The PDK used here is ASAP7 with modified .lib files: the timing, capacitance and power values were changed, while the .lef, .gds and wire RC files are unchanged. All results below are for the modified .lib, and differ from what the original PDK gives.

`config.mk`:
```
export PLATFORM = asap7
export DESIGN_NAME = aud_rmm_arb
export DESIGN_NICKNAME = d
export VERILOG_FILES = /design/src/rtl/aud_pkg.sv /design/src/rtl/aud_rr_arb.sv /design/src/rtl/aud_rmm_arb.sv
export SDC_FILE = /design/constraint.sdc
export NUM_CORES = 1
export LEC_CHECK = 0
export ABC_AREA = 1
export BUFFER_PORTS_ARGS = -buffer_cell BUFx2_ASAP7_75t_R
export CAP_MARGIN = 40
export CORE_MARGIN = 0.5
export CORE_UTILIZATION = 54
export CORNER = TC
export DETAILED_ROUTE_END_ITERATION = 6
export PLACE_DENSITY = 0.83
export SYNTH_ARGS = -nofsm -noshare
export SYNTH_HDL_FRONTEND = slang
export SYNTH_HIERARCHICAL = 1
export SYNTH_MINIMUM_KEEP_SIZE = 0
export SYNTH_SLANG_ARGS = --single-unit
export TC_NLDM_LIB_FILES = /design/modified/asap7sc7p5t_AO_RVT_TT_nldm_211120.lib /design/modified/asap7sc7p5t_INVBUF_RVT_TT_nldm_220122.lib /design/modified/asap7sc7p5t_OA_RVT_TT_nldm_211120.lib /design/modified/asap7sc7p5t_SIMPLE_RVT_TT_nldm_211120.lib /design/modified/asap7sc7p5t_SEQ_RVT_TT_nldm_220123.lib
```
`constraint.sdc`:
```
# times in ps, capacitances in fF
create_clock -name clk_i -period 552 [get_ports clk_i]
set_input_delay 82.8 -clock clk_i [delete_from_list [all_inputs] [get_ports clk_i]]
set_output_delay 82.8 -clock clk_i [all_outputs]
set_load 1 [all_outputs]
```
`src/rtl/aud_pkg.sv`:
```
// Shared types and constants for the AUD remote-memory-master arbiter.
package aud_pkg;

  localparam int unsigned AUD_ADDR_W = 32;
  localparam int unsigned AUD_DATA_W = 32;

  // Size codes: beats = 1 << size nibbles
  localparam logic [1:0] AUD_SZ_NIB1 = 2'd0;
  localparam logic [1:0] AUD_SZ_NIB2 = 2'd1;
  localparam logic [1:0] AUD_SZ_NIB4 = 2'd2;
  localparam logic [1:0] AUD_SZ_NIB8 = 2'd3;

  typedef enum logic [2:0] {
    StIdle,
    StIssue,
    StWaitStart,
    StWaitDone,
    StResp
  } aud_arb_state_e;

  function automatic int unsigned aud_idx_w(input int unsigned n);
    return (n > 1) ? $clog2(n) : 1;
  endfunction

endpackage

```
`src/rtl/aud_rr_arb.sv`:
```
// Round-robin priority pick: first set request searching upward from ptr_i, modulo NUM_REQ.
module aud_rr_arb #(
  parameter int unsigned NUM_REQ = 2,
  parameter int unsigned IDX_W   = 1
) (
  input  logic [NUM_REQ-1:0] req_i,
  input  logic [IDX_W-1:0]   ptr_i,
  output logic [NUM_REQ-1:0] gnt_o,
  output logic [IDX_W-1:0]   idx_o,
  output logic               vld_o
);

  always_comb begin
    int unsigned k;
    k     = 0;
    gnt_o = '0;
    idx_o = '0;
    vld_o = 1'b0;
    for (int unsigned i = 0; i < NUM_REQ; i++) begin
      k = 32'(ptr_i) + i;
      if (k >= NUM_REQ) k = k - NUM_REQ;
      if (!vld_o && req_i[k]) begin
        vld_o    = 1'b1;
        gnt_o[k] = 1'b1;
        idx_o    = IDX_W'(k);
      end
    end
  end

endmodule

```
`src/rtl/aud_rmm_arb.sv`:
```
// Round-robin arbiter sharing one aud_rmm between NUM_REQ requesters.
// Define AUD_RMM_ARB_TIMEOUT_EN to enable the per-transaction watchdog and rmm_abort_o.
module aud_rmm_arb
  import aud_pkg::*;
#(
  parameter int unsigned NUM_REQ     = 2,
  parameter int unsigned TIMEOUT_CYC = 4096
) (
  input  logic                         clk_i,
  input  logic                         rst_ni,
  input  logic [NUM_REQ-1:0]           req_i,
  input  logic [NUM_REQ-1:0]           we_i,
  input  logic [AUD_ADDR_W*NUM_REQ-1:0] addr_i,
  input  logic [AUD_DATA_W*NUM_REQ-1:0] wdata_i,
  input  logic [2*NUM_REQ-1:0]         size_i,
  output logic [NUM_REQ-1:0]           gnt_o,
  output logic [NUM_REQ-1:0]           ack_o,
  output logic [AUD_DATA_W-1:0]        rdata_o,
  output logic                         err_o,
  output logic                         busy_o,
  output logic [AUD_ADDR_W-1:0]        rmm_addr_o,
  output logic [AUD_DATA_W-1:0]        rmm_data_o,
  output logic [1:0]                   rmm_size_o,
  output logic                         rmm_we_o,
  output logic                         rmm_re_o,
  input  logic [AUD_DATA_W-1:0]        rmm_data_i,
  input  logic                         rmm_err_i,
  input  logic                         rmm_idle_i,
  output logic                         rmm_abort_o
);

  localparam int unsigned IdxW = aud_idx_w(NUM_REQ);

  aud_arb_state_e state_q, state_d;

  logic [IdxW-1:0]       rr_ptr_q, rr_next, owner_q, pick_idx;
  logic [NUM_REQ-1:0]    pick_gnt, owner_oh_q;
  logic                  pick_vld, start, timeout;
  logic                  sel_we, we_q;
  logic [AUD_ADDR_W-1:0] sel_addr, addr_q;
  logic [AUD_DATA_W-1:0] sel_wdata, wdata_q, rdata_q;
  logic [1:0]            sel_size, size_q;
  logic                  err_q, rmm_we_q, rmm_re_q;

  aud_rr_arb #(
    .NUM_REQ (NUM_REQ),
    .IDX_W   (IdxW)
  ) u_rr_arb (
    .req_i (req_i),
    .ptr_i (rr_ptr_q),
    .gnt_o (pick_gnt),
    .idx_o (pick_idx),
    .vld_o (pick_vld)
  );

  // No grant while the rmm is still busy from elsewhere
  assign start = (state_q == StIdle) && pick_vld && rmm_idle_i;

  always_comb begin
    sel_we    = 1'b0;
    sel_addr  = '0;
    sel_wdata = '0;
    sel_size  = '0;
    for (int k = 0; k < NUM_REQ; k++) begin
      if (pick_gnt[k]) begin
        sel_we    = we_i[k];
        sel_addr  = addr_i[k*AUD_ADDR_W +: AUD_ADDR_W];
        sel_wdata = wdata_i[k*AUD_DATA_W +: AUD_DATA_W];
        sel_size  = size_i[k*2 +: 2];
      end
    end
  end

  assign rr_next = (owner_q == IdxW'(NUM_REQ - 1)) ? '0 : owner_q + IdxW'(1);

`ifdef AUD_RMM_ARB_TIMEOUT_EN
  logic [15:0] tmo_cnt_q;
  logic        waiting;

  assign waiting = (state_q == StWaitStart) || (state_q == StWaitDone);
  assign timeout = waiting && (tmo_cnt_q == 16'(TIMEOUT_CYC - 1));

  always_ff @(posedge clk_i or negedge rst_ni) begin
    if (!rst_ni) begin
      tmo_cnt_q <= '0;
    end else if (waiting && !timeout) begin
      tmo_cnt_q <= tmo_cnt_q + 16'd1;
    end else begin
      tmo_cnt_q <= '0;
    end
  end
`else
  assign timeout = 1'b0;
`endif

  // State register
  always_ff @(posedge clk_i or negedge rst_ni) begin
    if (!rst_ni) begin
      state_q <= StIdle;
    end else begin
      state_q <= state_d;
    end
  end

  // Next-state logic
  always_comb begin
    state_d = state_q;
    unique case (state_q)
      StIdle:      if (start) state_d = StIssue;
      StIssue:     state_d = StWaitStart;
      StWaitStart: begin
        if (timeout)          state_d = StResp;
        else if (!rmm_idle_i) state_d = StWaitDone;
      end
      StWaitDone:  if (rmm_idle_i || timeout) state_d = StResp;
      StResp:      state_d = StIdle;
      default:     state_d = StIdle;
    endcase
  end

  // Transaction datapath
  always_ff @(posedge clk_i or negedge rst_ni) begin
    if (!rst_ni) begin
      rr_ptr_q   <= '0;
      owner_q    <= '0;
      owner_oh_q <= '0;
      we_q       <= 1'b0;
      addr_q     <= '0;
      wdata_q    <= '0;
      size_q     <= '0;
      rdata_q    <= '0;
      err_q      <= 1'b0;
      rmm_we_q   <= 1'b0;
      rmm_re_q   <= 1'b0;
    end else begin
      rmm_we_q <= (state_q == StIssue) && we_q;
      rmm_re_q <= (state_q == StIssue) && !we_q;
      if (start) begin
        owner_q    <= pick_idx;
        owner_oh_q <= pick_gnt;
        we_q       <= sel_we;
        addr_q     <= sel_addr;
        wdata_q    <= sel_wdata;
        size_q     <= sel_size;
      end
      if ((state_q == StWaitDone) && rmm_idle_i) begin
        rdata_q <= we_q ? '0 : rmm_data_i;
        err_q   <= rmm_err_i;
      end else if (timeout) begin
        rdata_q <= '0;
        err_q   <= 1'b1;
      end
      if (state_q == StResp) rr_ptr_q <= rr_next;
    end
  end

  // Outputs
  always_comb begin
    gnt_o       = '0;
    ack_o       = '0;
    rdata_o     = '0;
    err_o       = 1'b0;
    busy_o      = (state_q != StIdle);
    rmm_abort_o = timeout;
    if (state_q == StIssue) gnt_o = owner_oh_q;
    if (state_q == StResp) begin
      ack_o   = owner_oh_q;
      rdata_o = rdata_q;
      err_o   = err_q;
    end
  end

  assign rmm_addr_o = addr_q;
  assign rmm_data_o = wdata_q;
  assign rmm_size_o = size_q;
  assign rmm_we_o   = rmm_we_q;
  assign rmm_re_o   = rmm_re_q;

endmodule
```
`asap7_excerpts/config.mk`:
```
# Excerpt of asap7/config.mk
# A value set with ?= is a default, which the design's own settings replace.
export DONT_USE_CELLS          = *x1p*_ASAP7* *xp*_ASAP7*
export DONT_USE_CELLS          += SDF* ICG*
export IO_PLACER_H             ?= M4
export IO_PLACER_V             ?= M5
export PLACE_DENSITY ?= 0.60
export MIN_ROUTING_LAYER       ?= M2
export MIN_CLK_ROUTING_LAYER   ?= M4
export MAX_ROUTING_LAYER       ?= M7
```
`asap7_excerpts/tech.lef`:
```
# Excerpt of asap7/lef/asap7_tech_1x_201209.lef
LAYER M1
  TYPE ROUTING ;
  DIRECTION VERTICAL ;
  PITCH 0.036 ;
  WIDTH 0.018 ;
END M1
LAYER M2
  TYPE ROUTING ;
  DIRECTION HORIZONTAL ;
  WIDTH 0.018 ;
  PITCH 0.045 0.036 ;
END M2
LAYER M3
  TYPE ROUTING ;
  DIRECTION VERTICAL ;
  PITCH 0.036 ;
  WIDTH 0.018 ;
END M3
LAYER M4
  TYPE ROUTING ;
  DIRECTION HORIZONTAL ;
  PITCH 0.048 ;
  WIDTH 0.024 ;
END M4
LAYER M5
  TYPE ROUTING ;
  DIRECTION VERTICAL ;
  PITCH 0.048 ;
  WIDTH 0.024 ;
END M5
LAYER M6
  TYPE ROUTING ;
  DIRECTION HORIZONTAL ;
  PITCH 0.064 ;
  WIDTH 0.032 ;
END M6
LAYER M7
  TYPE ROUTING ;
  DIRECTION VERTICAL ;
  PITCH 0.064 ;
  WIDTH 0.032 ;
  TYPE ROUTING ;
  DIRECTION VERTICAL ;
END M7
# Excerpt of asap7/lef/asap7sc7p5t_28_R_1x_220121a.lef
SITE asap7sc7p5t
  CLASS CORE ;
  SIZE 0.054 BY 0.270 ;
END asap7sc7p5t
```
`asap7_excerpts/setRC.tcl`:
```
# Excerpt of asap7/setRC.tcl
# Resistance in kohm and capacitance in fF, per um of wire. Final timing uses extracted values instead.
set_layer_rc -layer M2 -resistance 4.62311E-02 -capacitance 1.84542E-01
set_layer_rc -layer M3 -resistance 3.63251E-02 -capacitance 1.53955E-01
set_layer_rc -layer M4 -resistance 2.03083E-02 -capacitance 1.89434E-01
set_layer_rc -layer M5 -resistance 1.93005E-02 -capacitance 1.71593E-01
set_layer_rc -layer M6 -resistance 1.18619E-02 -capacitance 1.76146E-01
set_layer_rc -layer M7 -resistance 1.25311E-02 -capacitance 1.47030E-01
set_wire_rc -signal -resistance 3.23151E-02 -capacitance 1.73323E-01
set_wire_rc -clock -resistance 5.13971E-02 -capacitance 1.44549E-01
```
`asap7_excerpts/modified/cells.lib`:
```
/* Modified .lib (not the original ASAP7 values) */
/* An excerpt, not the whole library; the values are the modified ones that the flow read. Cells:
   for some kinds of gate, the type with the most instances after synthesis (run 1). It also covers
   part of the worst setup path after synthesis (run 1). Delay tables are given for some arcs of
   that path, cut to the rows and columns near its slews and loads. Further tables are examples,
   with their first few index points only. Units and nominal conditions, the same in each file, are
   given once. Everything else is left out. */
/* /design/modified/asap7sc7p5t_AO_RVT_TT_nldm_211120.lib (modified) */
library (asap7sc7p5t_AO_RVT_TT_nldm_211120) {
  delay_model : table_lookup;
  capacitive_load_unit (1,ff);
  leakage_power_unit : "1pW";
  time_unit : "1ps";
  voltage_unit : "1V";
  nom_voltage : 0.7;
  lu_table_template (delay_template_7x7_x1) {
    variable_1 : input_net_transition;
    variable_2 : total_output_net_capacitance;
  }
  cell (AO21x1_ASAP7_75t_R) {
    area : 0.08748;
    leakage_power () {
      value : 100.706;
    }
    pin (Y) {
      direction : output;
      function : "(A1 * A2) + (B)";
      max_capacitance : 46.08;
      timing () {
        related_pin : "A1";
        timing_sense : positive_unate;
        timing_type : combinational;
        cell_rise (delay_template_7x7_x1) {
          index_1 ("10, 20");
          index_2 ("0.72, 1.44");
          values ( \
            "31.0478, 36.7592", \
            "34.6012, 40.3187" \
          );
        }
      }
    }
    pin (A1) {
      direction : input;
      capacitance : 0.66723;
    }
    pin (A2) {
      direction : input;
      capacitance : 0.684024;
    }
    pin (B) {
      direction : input;
      capacitance : 0.684884;
    }
  }
}
/* /design/modified/asap7sc7p5t_INVBUF_RVT_TT_nldm_220122.lib (modified) */
library (asap7sc7p5t_INVBUF_RVT_TT_nldm_211120) {
  lu_table_template (delay_template_7x7_x1) {
    variable_1 : input_net_transition;
    variable_2 : total_output_net_capacitance;
  }
  power_lut_template (power_template_7x7_x1) {
    variable_1 : input_transition_time;
    variable_2 : total_output_net_capacitance;
  }
  cell (BUFx12f_ASAP7_75t_R) {
    area : 0.26244;
    leakage_power () {
      value : 319.233;
    }
    pin (Y) {
      direction : output;
      function : "A";
      max_capacitance : 368.64;
    }
    pin (A) {
      direction : input;
      capacitance : 2.22574;
    }
  }
  cell (BUFx2_ASAP7_75t_R) {
    area : 0.0729;
    pin (Y) {
      direction : output;
      function : "A";
      max_capacitance : 92.16;
      timing () {
        related_pin : "A";
        timing_sense : positive_unate;
        timing_type : combinational;
        cell_fall (delay_template_7x7_x1) {
          index_1 ("20, 40");
          index_2 ("1.44, 2.88");
          values ( \
            "28.1245, 31.6465", \
            "35.7201, 39.4375" \
          );
        }
      }
    }
    pin (A) {
      direction : input;
      capacitance : 0.507565;
    }
  }
  cell (BUFx6f_ASAP7_75t_R) {
    area : 0.1458;
    pin (Y) {
      direction : output;
      function : "A";
      max_capacitance : 184.32;
      timing () {
        related_pin : "A";
        timing_sense : positive_unate;
        timing_type : combinational;
        cell_rise (delay_template_7x7_x1) {
          index_1 ("5, 10, 20, 40");
          index_2 ("5.76, 11.52");
          values ( \
            "20.1903, 25.2082", \
            "22.227, 27.2521", \
            "26.116, 31.1203", \
            "32.085, 37.1443" \
          );
        }
      }
    }
    pin (A) {
      direction : input;
      capacitance : 1.14273;
    }
  }
  cell (INVx1_ASAP7_75t_R) {
    area : 0.04374;
    leakage_power () {
      value : 28.1373;
    }
    pin (Y) {
      direction : output;
      function : "!A";
      max_capacitance : 46.08;
      timing () {
        related_pin : "A";
        timing_sense : negative_unate;
        timing_type : combinational;
        cell_fall (delay_template_7x7_x1) {
          index_1 ("20, 40");
          index_2 ("1.44, 2.88, 5.76");
          values ( \
            "14.8455, 20.4259, 30.7437", \
            "19.7831, 27.2874, 38.9044" \
          );
        }
      }
      internal_power () {
        related_pin : "A";
        rise_power (power_template_7x7_x1) {
          index_1 ("5, 10");
          index_2 ("0.72, 1.44");
          values ( \
            "0.144675, 0.148461", \
            "0.138322, 0.141893" \
          );
        }
      }
    }
    pin (A) {
      direction : input;
      capacitance : 0.582732;
    }
  }
  cell (INVx2_ASAP7_75t_R) {
    area : 0.05832;
    pin (Y) {
      direction : output;
      function : "!A";
      max_capacitance : 92.16;
      timing () {
        related_pin : "A";
        timing_sense : negative_unate;
        timing_type : combinational;
        cell_rise (delay_template_7x7_x1) {
          index_1 ("10, 20");
          index_2 ("1.44, 2.88, 5.76");
          values ( \
            "9.19008, 12.418, 18.8043", \
            "12.2885, 16.4493, 23.0664" \
          );
        }
      }
    }
    pin (A) {
      direction : input;
      capacitance : 1.12124;
    }
  }
}
/* /design/modified/asap7sc7p5t_OA_RVT_TT_nldm_211120.lib (modified) */
library (asap7sc7p5t_OA_RVT_TT_nldm_211120) {
  lu_table_template (delay_template_7x7_x1) {
    variable_1 : input_net_transition;
    variable_2 : total_output_net_capacitance;
  }
  cell (OAI21x1_ASAP7_75t_R) {
    area : 0.11664;
    leakage_power () {
      value : 121.874;
    }
    pin (Y) {
      direction : output;
      function : "(!A1 * !A2) + (!B)";
      max_capacitance : 46.08;
      timing () {
        related_pin : "A1";
        timing_sense : negative_unate;
        timing_type : combinational;
        cell_rise (delay_template_7x7_x1) {
          index_1 ("5, 10");
          index_2 ("0.72, 1.44");
          values ( \
            "19.1135, 24.3856", \
            "21.9199, 27.245" \
          );
        }
      }
    }
    pin (A1) {
      direction : input;
      capacitance : 1.54624;
    }
    pin (A2) {
      direction : input;
      capacitance : 1.32397;
    }
    pin (B) {
      direction : input;
      capacitance : 1.73846;
    }
  }
}
/* /design/modified/asap7sc7p5t_SIMPLE_RVT_TT_nldm_211120.lib (modified) */
library (asap7sc7p5t_SIMPLE_RVT_TT_nldm_211120) {
  lu_table_template (delay_template_7x7_x1) {
    variable_1 : input_net_transition;
    variable_2 : total_output_net_capacitance;
  }
  power_lut_template (power_template_7x7_x1) {
    variable_1 : input_transition_time;
    variable_2 : total_output_net_capacitance;
  }
  cell (AND3x1_ASAP7_75t_R) {
    area : 0.08748;
    leakage_power () {
      value : 59.4484;
    }
    pin (Y) {
      direction : output;
      function : "(A * B * C)";
      max_capacitance : 46.08;
      timing () {
        related_pin : "A";
        timing_sense : positive_unate;
        timing_type : combinational;
        cell_rise (delay_template_7x7_x1) {
          index_1 ("5, 10, 20");
          index_2 ("0.72, 1.44");
          values ( \
            "30.0074, 35.1893", \
            "31.7826, 37.0293", \
            "35.7092, 40.805" \
          );
        }
      }
    }
    pin (A) {
      direction : input;
      capacitance : 0.684116;
    }
    pin (B) {
      direction : input;
      capacitance : 0.641497;
    }
    pin (C) {
      direction : input;
      capacitance : 0.640656;
    }
  }
  cell (NAND2x1_ASAP7_75t_R) {
    area : 0.08748;
    pin (Y) {
      direction : output;
      function : "(!A) + (!B)";
      max_capacitance : 46.08;
      timing () {
        related_pin : "B";
        timing_sense : negative_unate;
        timing_type : combinational;
        cell_fall (delay_template_7x7_x1) {
          index_1 ("5, 10, 20, 40, 80");
          index_2 ("0.72, 1.44, 2.88");
          values ( \
            "7.95721, 10.5649, 15.6419", \
            "9.93535, 12.5349, 17.5857", \
            "12.4633, 15.9927, 21.6498", \
            "15.7425, 20.617, 28.2639", \
            "19.4969, 26.0932, 36.6249" \
          );
        }
      }
    }
    pin (A) {
      direction : input;
      capacitance : 1.19812;
    }
    pin (B) {
      direction : input;
      capacitance : 1.1983;
    }
  }
  cell (NAND2x2_ASAP7_75t_R) {
    area : 0.1458;
    leakage_power () {
      value : 140.503;
    }
    pin (Y) {
      direction : output;
      function : "(!A) + (!B)";
      max_capacitance : 92.16;
      internal_power () {
        related_pin : "B";
        rise_power (power_template_7x7_x1) {
          index_1 ("5, 10");
          index_2 ("1.44, 2.88, 5.76");
          values ( \
            "0.531002, 0.551375, 0.572787", \
            "0.509871, 0.528757, 0.544845" \
          );
        }
      }
    }
    pin (A) {
      direction : input;
      capacitance : 2.32568;
    }
    pin (B) {
      direction : input;
      capacitance : 2.46782;
    }
  }
  cell (NOR2x1_ASAP7_75t_R) {
    area : 0.08748;
    leakage_power () {
      value : 56.6233;
    }
    pin (Y) {
      direction : output;
      function : "(!A * !B)";
      max_capacitance : 46.08;
      timing () {
        related_pin : "A";
        timing_sense : negative_unate;
        timing_type : combinational;
        cell_rise (delay_template_7x7_x1) {
          index_1 ("5, 10");
          index_2 ("0.72, 1.44, 2.88");
          values ( \
            "16.5231, 21.5181, 31.3581", \
            "19.2, 24.2344, 34.1256" \
          );
        }
      }
    }
    pin (A) {
      direction : input;
      capacitance : 1.15156;
    }
    pin (B) {
      direction : input;
      capacitance : 1.16976;
    }
  }
  cell (OR4x2_ASAP7_75t_R) {
    area : 0.11664;
    leakage_power () {
      value : 114.924;
    }
    pin (Y) {
      direction : output;
      function : "(A) + (B) + (C) + (D)";
      max_capacitance : 92.16;
      timing () {
        related_pin : "A";
        timing_sense : positive_unate;
        timing_type : combinational;
        cell_rise (delay_template_7x7_x1) {
          index_1 ("5, 10, 20");
          index_2 ("1.44, 2.88, 5.76");
          values ( \
            "24.9234, 30.174, 39.7375", \
            "27.7614, 32.9152, 42.5187", \
            "33.0454, 38.2484, 47.8186" \
          );
        }
      }
    }
    pin (A) {
      direction : input;
      capacitance : 0.719045;
    }
    pin (B) {
      direction : input;
      capacitance : 0.667408;
    }
    pin (C) {
      direction : input;
      capacitance : 0.663472;
    }
    pin (D) {
      direction : input;
      capacitance : 0.684543;
    }
  }
  cell (TIEHIx1_ASAP7_75t_R) {
    area : 0.04374;
    leakage_power () {
      value : 0.648856;
    }
    pin (H) {
      direction : output;
      function : "1";
    }
  }
}
/* /design/modified/asap7sc7p5t_SEQ_RVT_TT_nldm_220123.lib (modified) */
library (asap7sc7p5t_SEQ_RVT_TT_nldm_220123) {
  lu_table_template (delay_template_7x7) {
    variable_1 : input_net_transition;
    variable_2 : total_output_net_capacitance;
  }
  power_lut_template (passive_power_template_7x1) {
    variable_1 : input_transition_time;
  }
  cell (DFFASRHQNx1_ASAP7_75t_R) {
    area : 0.37908;
    leakage_power () {
      value : 147.163;
    }
    pin (QN) {
      direction : output;
      function : "IQN";
      max_capacitance : 46.08;
      timing () {
        related_pin : "CLK";
        timing_sense : non_unate;
        timing_type : rising_edge;
        cell_rise (delay_template_7x7) {
          index_1 ("5, 10");
          index_2 ("0.72, 1.44");
          values ( \
            "85.6476, 94.3092", \
            "88.5279, 97.1867" \
          );
        }
      }
    }
    pin (CLK) {
      direction : input;
      capacitance : 0.615656;
      internal_power () {
        when : "(!D * !RESETN * !SETN * !QN)";
        rise_power (passive_power_template_7x1) {
          index_1 ("5, 10");
          values ( \
            "0.275024, 0.272031" \
          );
        }
      }
    }
    pin (D) {
      direction : input;
      capacitance : 0.747033;
    }
    pin (RESETN) {
      direction : input;
      capacitance : 0.983921;
    }
    pin (SETN) {
      direction : input;
      capacitance : 1.43567;
    }
    ff (IQN,IQNN) {
      clear : "!SETN";
      clocked_on : "CLK";
      next_state : "!D";
      preset : "!RESETN";
    }
  }
}
```
# results with the modified .lib
Word-level counts from Yosys, hierarchy flattened
Cells that the tools add are included.
{"block": "totals", "regBits": 109, "latch_bits": 0, "ram_bits": 0, "rom_bits": 0, "inputBits": 172, "word_cells": 79, "memories": 0}
{"block": "classes", "add_sub_neg": 4, "multipliers": 0, "div_mod_pow": 0, "order_cmp": 6, "n_eq_ne": 7, "shifts": 0, "muxes": 36, "bitwise_logic": 1, "n_reduce_logical": 13}
{"op": "32-bit two-way mux", "n": 9}
{"op": "32-bit by 1-bit >= comparator with 1-bit output (second input constant)", "n": 2}
{"op": "32-bit by 2-bit < comparator with 1-bit output (second input constant)", "n": 2}
{"op": "32-bit by 2-bit >= comparator with 1-bit output (second input constant)", "n": 1}
{"op": "32-bit by 2-bit subtractor with 32-bit output (second input constant)", "n": 1}
{"op": "1-bit two-way mux", "n": 15}
{"op": "2-bit two-way mux", "n": 6}
{"op": "3-bit one-hot mux with 4 select lines", "n": 1}
{"op": "3-bit two-way mux", "n": 3}
{"op": "1-bit logical AND", "n": 8}
{"op": "3-bit by 2-bit == test with 1-bit output (second input constant)", "n": 2}
{"op": "2-bit inequality test (second input constant)", "n": 3}
{"op": "3-bit by 1-bit == test with 1-bit output (second input constant)", "n": 1}
{"op": "3-bit == test (second input constant)", "n": 1}
{"op": "3-bit logical NOT", "n": 1}
{"op": "3-bit AND reduction", "n": 1}
{"op": "3-bit nonzero test", "n": 1}
{"op": "1-bit by 2-bit subtractor with 3-bit output (second input constant)", "n": 1}
{"op": "1-bit by 1-bit adder with 2-bit output (second input constant)", "n": 1}
{"op": "1-bit demux with 1-bit select", "n": 2}
{"op": "1-bit by 2-bit >= comparator with 1-bit output (second input constant)", "n": 1}
{"op": "1-bit logical NOT", "n": 2}
{"op": "2-bit OR", "n": 1}
{"op": "1-bit adder (second input constant)", "n": 1}

Logic depth before layout (Yosys ltp)
Gate-level depths: netlist (run 1).
{"block": "logic_depth", "ltp_word": 12, "mapped_depth": 13, "ltp_nobuf": 9}

Hierarchy
Netlist (run 1), hierarchy kept.
{"module": "aud_rmm_arb", "instances": 1, "cells_per_inst": 848, "area_per_inst_um2": 117.894, "seq_area_each_um2": 41.320}
{"module": "aud_rr_arb", "instances": 1, "cells_per_inst": 8, "area_per_inst_um2": 0.685, "seq_area_each_um2": 0.000}

Worst setup path after synthesis (run 1)
No wires, ideal clock.
{"block": "synth_path", "kind": "register to register", "from": "register rr_ptr_q", "to": "register addr_q[29] (netlist: rmm_addr_o[29])", "setup_ps": 40.9, "t_arrival_ps": 366.4, "required_time_ps": 511.1, "path_slack_ps": 144.7, "path_stages_with_launch": 14, "path_buffers": 4, "period_less_slack_ps": 407.3, "path_cell_list": "DFFASRHQNx1 INVx1 NAND2x2 NAND2x1 BUFx2 BUFx4f INVx2 NAND2x1 INVx2 BUFx6f BUFx6f AO21x1 NAND2x1 NAND2x2"}
{"element": "from (decl)", "line_no": "aud_rmm_arb.sv:36", "text": "logic [IdxW-1:0] rr_ptr_q, rr_next, owner_q, pick_idx;"}
{"element": "from (signal assigned)", "line_no": "aud_rmm_arb.sv:153", "text": "if (state_q == StResp) rr_ptr_q <= rr_next;"}
{"element": "1-bit by 1-bit adder with 2-bit output, or another cell as far along", "line_no": "aud_rr_arb.sv:20", "text": "k = 32'(ptr_i) + i;"}
{"element": "32-bit by 2-bit subtractor with 32-bit output, or another cell as far along", "line_no": "aud_rr_arb.sv:21", "text": "if (k >= NUM_REQ) k = k - NUM_REQ;"}
{"element": "32-bit two-way mux, or another cell as far along", "line_no": "aud_rr_arb.sv:21"}
{"element": "32-bit by 1-bit >= comparator with 1-bit output (not written as such), or another cell as far along", "line_no": "aud_rr_arb.sv:24", "text": "gnt_o[k] = 1'b1;"}
{"element": "1-bit logical AND (not written as such) or 1-bit two-way mux (tied branches)", "line_no": "aud_rr_arb.sv:24"}
{"element": "1-bit two-way mux (not written as such) or 1-bit demux with 1-bit select (tied branches)", "line_no": "aud_rr_arb.sv:24"}
{"element": "1-bit demux with 1-bit select or 2-bit two-way mux (tied branches)", "line_no": "aud_rr_arb.sv:24, aud_rr_arb.sv:22"}
{"element": "2-bit OR (no line)"}
{"element": "2-bit two-way mux *", "line_no": "aud_rr_arb.sv:22", "text": "if (!vld_o && req_i[k]) begin"}
{"element": "via pick_gnt[1]", "line_no": "aud_rmm_arb.sv:37", "text": "logic [NUM_REQ-1:0] pick_gnt, owner_oh_q;"}
{"element": "32-bit two-way mux *", "line_no": "aud_rmm_arb.sv:65", "text": "if (pick_gnt[k]) begin"}
{"element": "to (signal assigned)", "line_no": "aud_rmm_arb.sv:142", "text": "addr_q <= sel_addr;"}
{"element": "to (decl)", "line_no": "aud_rmm_arb.sv:40", "text": "logic [AUD_ADDR_W-1:0] sel_addr, addr_q;"}
The timed path passes the listed nets; every way through them passes the cells marked *. The select of a mux whose other input is x is not followed.
A chain may end at the register's enable or synchronous reset.

Worst setup path after layout (run 1)
{"block": "layout_path", "from": "register state_q[2]", "to": "output port rdata_o[15]"}
{"block": "layout_via", "elab_chain_len": 2}
{"element": "from (decl)", "line_no": "aud_rmm_arb.sv:34", "text": "aud_arb_state_e state_q, state_d;"}
{"element": "from (signal assigned)", "line_no": "aud_rmm_arb.sv:99", "text": "state_q <= StIdle;"}
{"element": "from (signal assigned)", "line_no": "aud_rmm_arb.sv:101", "text": "state_q <= state_d;"}
{"element": "3-bit == test", "line_no": "aud_rmm_arb.sv:166", "text": "if (state_q == StResp) begin"}
{"element": "32-bit two-way mux", "line_no": "aud_rmm_arb.sv:166"}
{"element": "to (decl)", "line_no": "aud_rmm_arb.sv:18", "text": "output logic [AUD_DATA_W-1:0] rdata_o,"}
Every way passes these cells.

The excerpt's cells in the synthesized netlist (run 1)
{"lib_cell": "NAND2x2", "n": 200, "total_area_um2": 29.160}
{"lib_cell": "INVx1", "n": 179, "total_area_um2": 7.829}
{"lib_cell": "NAND2x1", "n": 158, "total_area_um2": 13.822}
{"lib_cell": "DFFASRHQNx1", "n": 109, "total_area_um2": 41.320}
{"lib_cell": "AO21x1", "n": 67, "total_area_um2": 5.861}
{"lib_cell": "NOR2x1", "n": 23, "total_area_um2": 2.012}
{"lib_cell": "BUFx12f", "n": 17, "total_area_um2": 4.461}
{"lib_cell": "BUFx2", "n": 9, "total_area_um2": 0.656}
{"lib_cell": "BUFx6f", "n": 7, "total_area_um2": 1.021}
{"lib_cell": "AND3x1", "n": 5, "total_area_um2": 0.437}
{"lib_cell": "INVx2", "n": 4, "total_area_um2": 0.233}
{"lib_cell": "OAI21x1", "n": 1, "total_area_um2": 0.117}
{"lib_cell": "OR4x2", "n": 1, "total_area_um2": 0.117}
{"lib_cell": "TIEHIx1", "n": 1, "total_area_um2": 0.044}
{"lib_cell": "types not in the excerpt (17)", "n": 75, "total_area_um2": 11.489}
{"lib_cell": "all cells", "n": 856, "total_area_um2": 118.579}

Worst setup path after synthesis (run 1), arc by arc
No wires, ideal clock.
{"block": "synth_path_start", "kind": "register to register", "launch_clk_at_ps": 0.0}
{"lib_cell": "DFFASRHQNx1", "arc": "CLK to QN", "edge_in_out": "rise to rise", "in_slew_ps": 0.0, "fanout": 1, "load_fF": 0.58, "arc_delay_ps": 81.1, "out_arrival_ps": 81.1}
{"lib_cell": "INVx1", "arc": "A to Y", "edge_in_out": "rise to fall", "in_slew_ps": 29.6, "fanout": 2, "load_fF": 3.39, "arc_delay_ps": 25.7, "out_arrival_ps": 106.8}
{"lib_cell": "NAND2x2", "arc": "A to Y", "edge_in_out": "fall to rise", "in_slew_ps": 31.5, "fanout": 2, "load_fF": 2.39, "arc_delay_ps": 25.9, "out_arrival_ps": 132.7}
{"lib_cell": "NAND2x1", "arc": "A to Y", "edge_in_out": "rise to fall", "in_slew_ps": 27.3, "fanout": 2, "load_fF": 1.66, "arc_delay_ps": 18.3, "out_arrival_ps": 151.0}
{"lib_cell": "BUFx2", "arc": "A to Y", "edge_in_out": "fall to fall", "in_slew_ps": 20.1, "fanout": 1, "load_fF": 0.95, "arc_delay_ps": 27.0, "out_arrival_ps": 178.0}
{"lib_cell": "BUFx4f", "arc": "A to Y", "edge_in_out": "fall to fall", "in_slew_ps": 9.7, "fanout": 6, "load_fF": 4.66, "arc_delay_ps": 24.9, "out_arrival_ps": 202.9}
{"lib_cell": "INVx2", "arc": "A to Y", "edge_in_out": "fall to rise", "in_slew_ps": 14.7, "fanout": 1, "load_fF": 1.20, "arc_delay_ps": 10.0, "out_arrival_ps": 212.9}
{"lib_cell": "NAND2x1", "arc": "B to Y", "edge_in_out": "rise to fall", "in_slew_ps": 10.5, "fanout": 1, "load_fF": 1.12, "arc_delay_ps": 11.5, "out_arrival_ps": 224.4}
{"lib_cell": "INVx2", "arc": "A to Y", "edge_in_out": "fall to rise", "in_slew_ps": 13.9, "fanout": 4, "load_fF": 2.66, "arc_delay_ps": 13.5, "out_arrival_ps": 237.9}
{"lib_cell": "BUFx6f", "arc": "A to Y", "edge_in_out": "rise to rise", "in_slew_ps": 16.5, "fanout": 10, "load_fF": 8.10, "arc_delay_ps": 26.8, "out_arrival_ps": 264.7}
{"lib_cell": "BUFx6f", "arc": "A to Y", "edge_in_out": "rise to rise", "in_slew_ps": 19.1, "fanout": 10, "load_fF": 6.67, "arc_delay_ps": 26.6, "out_arrival_ps": 291.3}
{"lib_cell": "AO21x1", "arc": "A1 to Y", "edge_in_out": "rise to rise", "in_slew_ps": 16.8, "fanout": 1, "load_fF": 1.20, "arc_delay_ps": 37.2, "out_arrival_ps": 328.5}
{"lib_cell": "NAND2x1", "arc": "B to Y", "edge_in_out": "rise to fall", "in_slew_ps": 26.0, "fanout": 1, "load_fF": 2.47, "arc_delay_ps": 21.8, "out_arrival_ps": 350.4}
{"lib_cell": "NAND2x2", "arc": "B to Y", "edge_in_out": "fall to rise", "in_slew_ps": 27.0, "fanout": 1, "load_fF": 0.75, "arc_delay_ps": 16.1, "out_arrival_ps": 366.4}
{"block": "synth_path_end", "t_arrival_ps": 366.4, "required_time_ps": 511.1, "path_slack_ps": 144.7}

# results with the modified .lib
==> results.txt, run 1 <==
ranking of synthesized cells by area: DFFASRHQNx1, NAND2x2, NAND2x1
Seq cells post-synth: 109
gr usage total: 10.8%
yosys warns: 33
Relative slew margins: -1.38%
adder-cell share of the synthesized area: 0%
Final min period: 527 ps
CTS tree: done
arrival time at the worst endpoint: 444 ps
Multi-input gate area: 59.7 um^2
Post-Syn Area: 119 um^2
Pwr Density: 9870 nW/um^2
DIE AREA: 250 um^2
pre-CTS WS: 98.0 ps
Critical Path Sink: rdata_o[15]
Worst R2R Start: rr_ptr_q
number of H-tree levels: 3
Register Area: 41.3 um^2
Initial Util: 55.2%
post-layout net count: 1396
Ant. Diodes: 0
CP max FO: 25
most frequent cells in the layout: BUFx2, NAND2x2, INVx1, NAND2x1
setup tns final: 0 ps
HP Class: input pin to async pin
CORE AREA: 215 um^2
Layout Area Growth over Synthesis: 20.8%
sw frac: 45.9%
Tcrit/Tclk final: 95.4%
post-DP HPWL: 1690 um
Reg2Reg Depth: 9
synthesized-area fraction occupied by and/or/nand/nor cells: 45.1%
Leak: 62.4 nW
Cells after DPL: 1318
Hold Fails Final Rpt: 0
Sink Count: 109
Vias/cell: 5.78
skew final: 7.04 ps
# IOs: 279
first-pass GRT wire length: 3500 um
cell taking the most area after synthesis: DFFASRHQNx1
Slew @ Worst Pin: 324 ps
setup slack after layout: 25.2 ps
Setup crit end kind: primary output
setup slack, reg-to-reg: 51 ps
vias in the first global route: 7890
fillers: 1143
CP startpoint kind: register
GRT overflow: 0
Psw: 649 uW
Cells after Synth: 856
WL per Instance: 1.60 um
chip width: 15.8 um
Clock Path Buffers: 2
outcome: finished, violations left
total routed wirelength: 2140 um
most common cell after layout, fill and taps aside: BUFx2
fmax: 1.90 GHz
Avg Cell Area, Syn: 0.139 um^2
via count: 7721
crit path kind: register to primary output
register area share after synthesis: 34.8%
Final Setup Violations: 0
combinational family with the most area after synthesis: simple AND/OR/NAND/NOR gates
Final Max Tran Viols: 14
Gate power share: 60.3%
Skew-Pair Late Insertion Delay: 84 ps
top cell type's share of synthesized area: 34.8%
Synth cell types: 31
CTS Buf Count: 9
Max-Cap Viols: 0
Worst Setup SP: state_q[2]
share of layout cells above drive strength 1: 44.0%
DRT antenna net count: 0
unrepaired setup endpoints after global routing: false
failing checks: max-slew violations
fin cells: 1336
Seq pwr share: 28.2%
DR iter-0 viols: 138
Die Ht: 15.8 um
row count: 54
Worst EP required: 469 ps
largest net degree at the start of global routing: 71
number of port buffers: 277
Synth async-reset ratio: 100%
CTS root buf: BUFx4
Setup Fix Bufs, Post-CTS: 0
Synth Flop Type: DFFASRHQNx1
xor/xnor share of the synthesized area: 0%
detailed-router iteration count before antenna repair: 4
Compound-Gate Fraction of Synth Area: 5.34%
# DRC: 0
internal power: 765 uW
clock-pin transition on the worst setup and hold timing paths: 44 ps
Worst R2R End: rmm_addr_o[4]
Max VDD drop: 3.17 mV
gpl congestion: 0.569
Clk pwr share: 11.5%
-- registers in the layout, summed over array words and instances, names as in the netlist --
register,cells
rmm_addr_o,32
rmm_re_o,1
rmm_size_o,2
rmm_data_o,32
state_q,3
rmm_we_o,1
rdata_q,32
owner_q,1
err_q,1
rr_ptr_q,1
owner_oh_q,2
we_q,1
-- worst max-delay path, stage by stage, from the launching register on --
cell	delay, ps
DFFASRHQNx1	150
OR3x1	76
BUFx6f	50
NOR2x1	37
BUFx2	33
-- routing by layer --
| metal | share of wire, % | global-route usage, % | vias up | routed length, um |
|---|---|---|---|---|
| M7 | 0 | 0 | - | 0 |
| M6 | 0 | 0 | 0 | 0 |
| M5 | 6.2 | 3.91 | 0 | 132 |
| M4 | 13 | 4.98 | 174 | 273 |
| M3 | 50 | 22.9 | 473 | 1080 |
| M2 | 31 | 21.3 | 4001 | 654 |
| M1 | - | - | 3073 | - |
-- power groups by stage --
| stage | registers, mW | logic [mW] | clock network, mW |
|---|---|---|---|
| 3_5_place_dp | 0.408 | 0.852 | 0 |
| 3_3_place_gp | 0.405 | 0.844 | 0 |
| 4_1_cts | 0.399 | 0.854 | 0.165 |
| 5_1_grt | 0.404 | 0.890 | 0.171 |
| 2_1_floorplan | 0.401 | 0.770 | 0 |
| 6_report | 0.399 | 0.854 | 0.162 |
-- synthesized netlist by cell type, types with 2 or more instances --
master and instances:
BUFx2 9, BUFx4f 8, BUFx3 4, AND3x4 2
INVx3 2, INVx1 179, AO21x1 67, NAND2x1 158
NOR2x1 23, INVx2 4, BUFx6f 7, AND3x1 5
NAND2x2 200, NAND3x1 34, BUFx12f 17, DFFASRHQNx1 109
BUFx16f 3, NOR2x2 12
-- worst min path at each step --
stage,from,to,slack (ps),cells past startpoint
floorplan,rst_ni,err_q,47,0
global placement,rst_ni,rmm_data_o[4],85,1
detailed placement,rst_ni,rmm_data_o[4],86,1
CTS,rst_ni,rmm_data_o[4],2,2
global route,rmm_data_i[31],rdata_q[31],7,3
finish,rst_ni,rmm_data_o[4],13,3
-- area by class of cell --
| class | instances | share of cell area (%) |
|---|---|---|
| multi-input combinational | 508 | 41.7 |
| sequential | 109 | 28.8 |
| timing repair buffer | 297 | 15.8 |
| inverter | 189 | 6.31 |
| tie | 110 | 3.36 |
| tap | 108 | 2.20 |
| clock buffer | 12 | 1.56 |
| clock inverter | 3 | 0.234 |
-- metrics by stage --
step | area, um^2 | power, mW | hold WS, ps | utilization, %
global placement | 140 | 1.25 | 85.4 | 65.3
finish | 143 | 1.41 | 13.2 | 66.7
global route | 143 | 1.46 | 7.35 | 66.7
CTS | 143 | 1.42 | 2.37 | 66.5
detailed placement | 140 | 1.26 | 86.5 | 65.3
floorplan | 123 | 1.17 | 47.5 | -
-- kinds of logic (layout without fill, tap and decap cells) --
logic type / count (synthesis) / in the layout
flops: 109 / 109
other cells: 2 / 110
compound gates: 70 / 70
buf+inv: 237 / 501
simple gates: 438 / 438
-- what timing repair did --
action	in CTS	in global routing
hold endpoints to repair	30	4
hold buffers	1	1
resized for setup	0	0
(Power assumes the default switching activity.)
==> run 2: changes to the inputs <==
--- a/config.mk
+++ b/config.mk
@@ -7,7 +7,8 @@
 export LEC_CHECK = 0
 export ABC_AREA = 1
 export BUFFER_PORTS_ARGS = -buffer_cell BUFx2_ASAP7_75t_R
-export CAP_MARGIN = 40
+export CAP_MARGIN = 25
+export CORE_ASPECT_RATIO = 0.8
 export CORE_MARGIN = 0.5
 export CORE_UTILIZATION = 54
 export CORNER = TC
# results with the modified .lib
==> run 2 against run 1 <==
Effect of this change: the run ends with negative hold slack unresolved; sequential share of layout area about the same; design area about the same; global-route usage about the same; fmax down 1.5%; register-to-register slack better by 24 ps; critical endpoint is now rdata_o[30]; largest power group unchanged; highest routed layer unchanged.
==> results.txt, run 2 (synthesis gave the netlist of run 1 again) <==
outcome: finished, violations left (unchanged)
failing checks: negative hold slack (was max-slew violations)
# IOs: 279 (unchanged)
share of layout cells above drive strength 1: 44.4% (was 44.0%)
Sink Count: 109 (unchanged)
CTS tree: done (unchanged)
crit path kind: register to primary output (unchanged)
Pwr Density: 9700 nW/um^2 (was 9870 nW/um^2)
post-DP HPWL: 1720 um (was 1690 um)
Skew-Pair Late Insertion Delay: 86 ps (was 84 ps)
fillers: 1070 (was 1143)
most common cell after layout, fill and taps aside: BUFx2 (unchanged)
Leak: 62.5 nW (was 62.4 nW)
vias in the first global route: 7842 (was 7890)
CTS Buf Count: 9 (unchanged)
most frequent cells in the layout: BUFx2, NAND2x2, INVx1, NAND2x1 (unchanged)
Relative slew margins: 2.33% (was -1.38%)
unrepaired setup endpoints after global routing: false (unchanged)
first-pass GRT wire length: 3560 um (was 3500 um)
Post-Route Utilization: 66.9% (was 66.7%)
Initial Util: 55.4% (was 55.2%)
Final min period: 535 ps (was 527 ps)
gr usage total: 10.8% (about the same)
row count: 48 (was 54)
CP startpoint kind: register (unchanged)
Die Ht: 14.3 um (was 15.8 um)
CTS root buf: BUFx4 (unchanged)
number of H-tree levels: 3 (unchanged)
Clock Path Buffers: 2 (unchanged)
HP Class: input pin to async pin (unchanged)
setup tns final: 0 ps (unchanged)
Max VDD drop: 4.45 mV (was 3.17 mV)
DRT antenna net count: 0 (unchanged)
Worst EP required: 469 ps (about the same)
skew final: 8.61 ps (was 7.04 ps)
CP max FO: 10 (was 25)
Layout Area Growth over Synthesis: 20.9% (was 20.8%)
clock-pin transition on the worst setup and hold timing paths: 46 ps (was 44 ps)
GRT overflow: 0 (unchanged)
arrival time at the worst endpoint: 452 ps (was 444 ps)
Ant. Diodes: 0 (unchanged)
total routed wirelength: 2160 um (was 2140 um)
post-layout net count: 1403 (was 1396)
WL per Instance: 1.62 um (was 1.60 um)
CORE AREA: 214 um^2 (was 215 um^2)
Vias/cell: 5.89 (was 5.78)
Max-Cap Viols: 0 (unchanged)
gpl congestion: 0.567 (was 0.569)
via count: 7850 (was 7721)
Final Setup Violations: 0 (unchanged)
Hold Fails Final Rpt: 6 (was 0)
fmax: 1.87 GHz (was 1.90 GHz)
Post-CTS Hold Buffers: 0 (was 1)
DIE AREA: 250 um^2 (about the same)
Slew @ Worst Pin: 313 ps (was 324 ps)
Fin Hold WS: -17.7 ps (was 13.2 ps)
largest net degree at the start of global routing: 61 (was 71)
Tcrit/Tclk final: 96.9% (was 95.4%)
number of port buffers: 277 (unchanged)
Setup crit end kind: primary output (unchanged)
detailed-router iteration count before antenna repair: 3 (was 4)
chip width: 17.6 um (was 15.8 um)
# DRC: 0 (unchanged)
Final Max Tran Viols: 0 (was 14)
DR iter-0 viols: 162 (was 138)
run 2: per-layer routing:
layer | vias to the layer above | GRT usage [%] | wire, um
M1 | 3087 | - | -
M2 | 4071 | 24.3 | 738
M3 | 531 | 20.9 | 1030
M4 | 161 | 4.47 | 282
M5 | 0 | 3.60 | 110
M6 | 0 | 0 | 0
M7 | - | 0 | 0
run 2: path summary, 6_finish.rpt:
path	to	depth (start not counted)	start	slack, ps
worst max-delay path	rdata_o[30]	5	state_q[1]	17
worst min register to register	rmm_data_o[4]	3	rmm_data_o[4]	113
worst min-delay path	rdata_q[0]	1	rst_ni	-18
max in group asynchronous	rmm_data_o[18]	2	rst_ni	356
worst max register to register	rmm_data_o[18]	7	state_q[0]	75
min in group clk_i	rdata_q[29]	3	rmm_data_i[29]	14
run 2: final cells by class:
class                           instances  area [um^2]  share of cell area [%]
Clock buffer                           10         1.04                   0.722
Inverter                              189         9.04                    6.31
Sequential cell                       109         41.3                    28.8
Tie cell                              110         4.81                    3.36
Timing Repair Buffer                  304         23.5                    16.4
Clock inverter                          6         1.08                   0.753
Tap cell                               96         2.80                    1.95
Multi-Input combinational cell        508         59.8                    41.7
run 2: worst max-delay path: stages, from the launching register on:
cell and delay (ps):
DFFASRHQNx1 123, INVx3 29, OR3x2 92, BUFx3 58
NOR2x1 30, BUFx2 31
run 2: stage by stage:
step                cell area (um^2)  power, mW  hold WS, ps  instances  worst slack, ps
floorplan                        123       1.17         47.5        964              145
global placement                 141       1.25          110       1314              100
detailed placement               141       1.27          109       1314             93.1
CTS                              143       1.40         6.73       1332             15.3
global route                     143       1.44        0.139       1332             3.80
finish                           143       1.39        -17.7       1332             17.2
run 2: timing repair:
action                                  in CTS  in global routing
gates resized for setup                      1                  0
setup buffers                                2                  0
endpoints found under the setup margin      24                  0
run 2: report_power, final:
| group | switching, mW | internal [mW] |
|---|---|---|
| Sequential | 0.0487 | 0.348 |
| Combinational | 0.507 | 0.352 |
| Clock | 0.101 | 0.0343 |
==> run 3: changes to the inputs <==
--- a/config.mk
+++ b/config.mk
@@ -7,13 +7,12 @@
 export LEC_CHECK = 0
 export ABC_AREA = 1
 export BUFFER_PORTS_ARGS = -buffer_cell BUFx2_ASAP7_75t_R
-export CAP_MARGIN = 25
 export CORE_ASPECT_RATIO = 0.8
 export CORE_MARGIN = 0.5
-export CORE_UTILIZATION = 54
+export CORE_UTILIZATION = 58
 export CORNER = TC
 export DETAILED_ROUTE_END_ITERATION = 6
-export PLACE_DENSITY = 0.83
+export PLACE_DENSITY = 0.88
 export SYNTH_ARGS = -nofsm -noshare
 export SYNTH_HDL_FRONTEND = slang
 export SYNTH_HIERARCHICAL = 1
==> constraint.sdc (replaced) <==
# times in ps, capacitances in fF
create_clock -name clk_i -period 640 [get_ports clk_i]
set_input_delay 96 -clock clk_i [delete_from_list [all_inputs] [get_ports clk_i]]
set_output_delay 96 -clock clk_i [all_outputs]
set_load 1 [all_outputs]
# results with the modified .lib
==> run 3 against run 2 <==
Effect of this change: the run ends with max-slew violations unresolved; register-to-register slack gained 43 ps; non-clock buffer count shrank 13; routed wire length decreased by 4.2%.
==> results.txt, run 3 (synthesis gave the netlist of run 1 again) <==
Pwr Density: 8520 nW/um^2 (was 9700 nW/um^2)
setup tns final: 0 ps (unchanged)
post-DP HPWL: 1630 um (was 1720 um)
internal power: 644 uW (was 734 uW)
Register Area: 41.3 um^2 (unchanged)
skew final: 7.32 ps (was 8.61 ps)
vias in the first global route: 7643 (was 7842)
Setup crit end kind: primary output (unchanged)
CP startpoint kind: register (unchanged)
chip width: 17.0 um (was 17.6 um)
Max VDD drop: 3.52 mV (was 4.45 mV)
PnR Total Power: 1.21 mW (was 1.39 mW)
Setup Fix Bufs, Post-CTS: 0 (was 2)
Worst R2R Start: rr_ptr_q (was state_q[0])
M2 usage: 25.0% (was 24.3%)
first-pass GRT wire length: 3420 um (was 3560 um)
CORE AREA: 202 um^2 (was 214 um^2)
GRT M3 Usage: 21.9% (was 20.9%)
Seq pwr share: 28.3% (was 28.5%)
Ant. Diodes: 0 (unchanged)
Clock Path Buffers: 2 (unchanged)
most common cell after layout, fill and taps aside: BUFx2 (unchanged)
Multi-input gate area: 59.7 um^2 (was 59.8 um^2)
setup slack after layout: 45.6 ps (was 17.2 ps)
Skew-Pair Late Insertion Delay: 84 ps (was 86 ps)
GR peak layer: M2 (unchanged)
CTS tree: done (unchanged)
Sink Count: 109 (unchanged)
Worst Setup SP: state_q[1] (unchanged)
post-layout net count: 1390 (was 1403)
Relative slew margins: -13.7% (was 2.33%)
crit path kind: register to primary output (unchanged)
gpl congestion: 0.549 (was 0.567)
Gate power share: 60.8% (was 61.7%)
fin cells: 1317 (was 1332)
post-cts sizing count: 0 (was 1)
CTS root buf: BUFx4 (unchanged)
GRT overflow: 0 (unchanged)
HP Class: input pin to async pin (unchanged)
# IOs: 279 (unchanged)
Reg2Reg Depth: 9 (was 7)
via count: 7669 (was 7850)
Final Setup Violations: 0 (unchanged)
fillers: 1045 (was 1070)
Psw: 568 uW (was 657 uW)
most frequent cells in the layout: BUFx2, NAND2x2, INVx1, NAND2x1 (unchanged)
Layout Area Growth over Synthesis: 20.0% (was 20.9%)
DIE AREA: 234 um^2 (was 250 um^2)
share of layout cells above drive strength 1: 43.7% (was 44.4%)
DR iter-0 viols: 112 (was 162)
Hold Fails Final Rpt: 0 (was 6)
clock-pin transition on the worst setup and hold timing paths: 49 ps (was 46 ps)
outcome: finished, violations left (unchanged)
fmax: 1.68 GHz
detailed-router iteration count before antenna repair: 4 (was 3)
number of H-tree levels: 3 (unchanged)
M4 Use GR: 4.06% (was 4.47%)
Die Ht: 13.8 um (was 14.3 um)
CP max FO: 24 (was 10)
Slew @ Worst Pin: 364 ps (was 313 ps)
failing checks: max-slew violations (was negative hold slack)
Tcrit/Tclk final: 92.9%
# DRC: 0 (unchanged)
Initial Util: 58.7% (was 55.4%)
DRT antenna net count: 0 (unchanged)
Post-CTS Hold Buffers: 0 (unchanged)
setup slack, reg-to-reg: 118 ps (was 75 ps)
Max-Cap Viols: 0 (unchanged)
arrival time at the worst endpoint: 498 ps (was 452 ps)
row count: 47 (was 48)
sw frac: 46.8% (was 47.2%)
CTS Buf Count: 9 (unchanged)
Final min period: 594 ps
total routed wirelength: 2070 um (was 2160 um)
Final Max Tran Viols: 31 (was 0)
Leak: 61.5 nW (was 62.5 nW)
unrepaired setup endpoints after global routing: false (unchanged)
largest net degree at the start of global routing: 71 (was 61)
Vias/cell: 5.82 (was 5.89)
Cells after DPL: 1301 (was 1314)
Worst EP required: 544 ps (was 469 ps)
Worst R2R End: rmm_data_o[26] (was rmm_data_o[18])
pre-CTS WS: 156 ps (was 93.1 ps)
WL per Instance: 1.57 um (was 1.62 um)
gr usage total: 11.1% (was 10.8%)
Clk pwr share: 10.9% (was 9.8%)
number of port buffers: 277 (unchanged)
Post-Route Utilization: 70.4% (was 66.9%)
-- run 3: final cells by class --
class                      count  area share (%)
multi-input combinational    508            42.0
sequential                   109            29.0
timing repair buffer         291            15.3
inverter                     189            6.35
tie                          110            3.38
tap                           94            1.93
clock buffer                  11            1.03
clock inverter                 5            1.02
-- run 3: metrics by stage --
stage               cell area [um^2]  hold WS, ps
finish                           142         6.81
global route                     142         7.07
CTS                              142         14.3
detailed placement               139          117
global placement                 139          116
floorplan                        123         60.7
-- run 3: worst max-delay path, cell delays in order (launching register included) --
cell and delay (ps):
DFFASRHQNx1 108, BUFx3 44, INVx3 28, OR3x1 38, BUFx3 84, NOR2x1 51
BUFx2 40
-- run 3: power by group through the flow --
stage	clock network [mW]	logic (mW)	registers, mW
after CTS	0.134	0.737	0.344
final	0.132	0.737	0.343
after floorplan	0	0.664	0.346
after detailed placement	0	0.736	0.351
after global placement	0	0.726	0.350
after global routing	0.140	0.767	0.347
-- run 3: metal layers --
layer  share of wire, %  vias up  routed length, um
M3                   48      540                995
M7                    0        -                  0
M1                    -     3061                  -
M5                  5.1        0                105
M4                   13      152                271
M6                    0        0                  0
M2                   34     3916                694
-- run 3: worst max path at each step --
stage	slack [ps]	end	depth (start not counted)
finish	46	rdata_o[1]	6
CTS	52	rdata_o[1]	6
detailed placement	156	rdata_q[11]	7
floorplan	233	rmm_addr_o[29]	13
global placement	162	rdata_q[15]	7
global route	30	rdata_o[14]	6
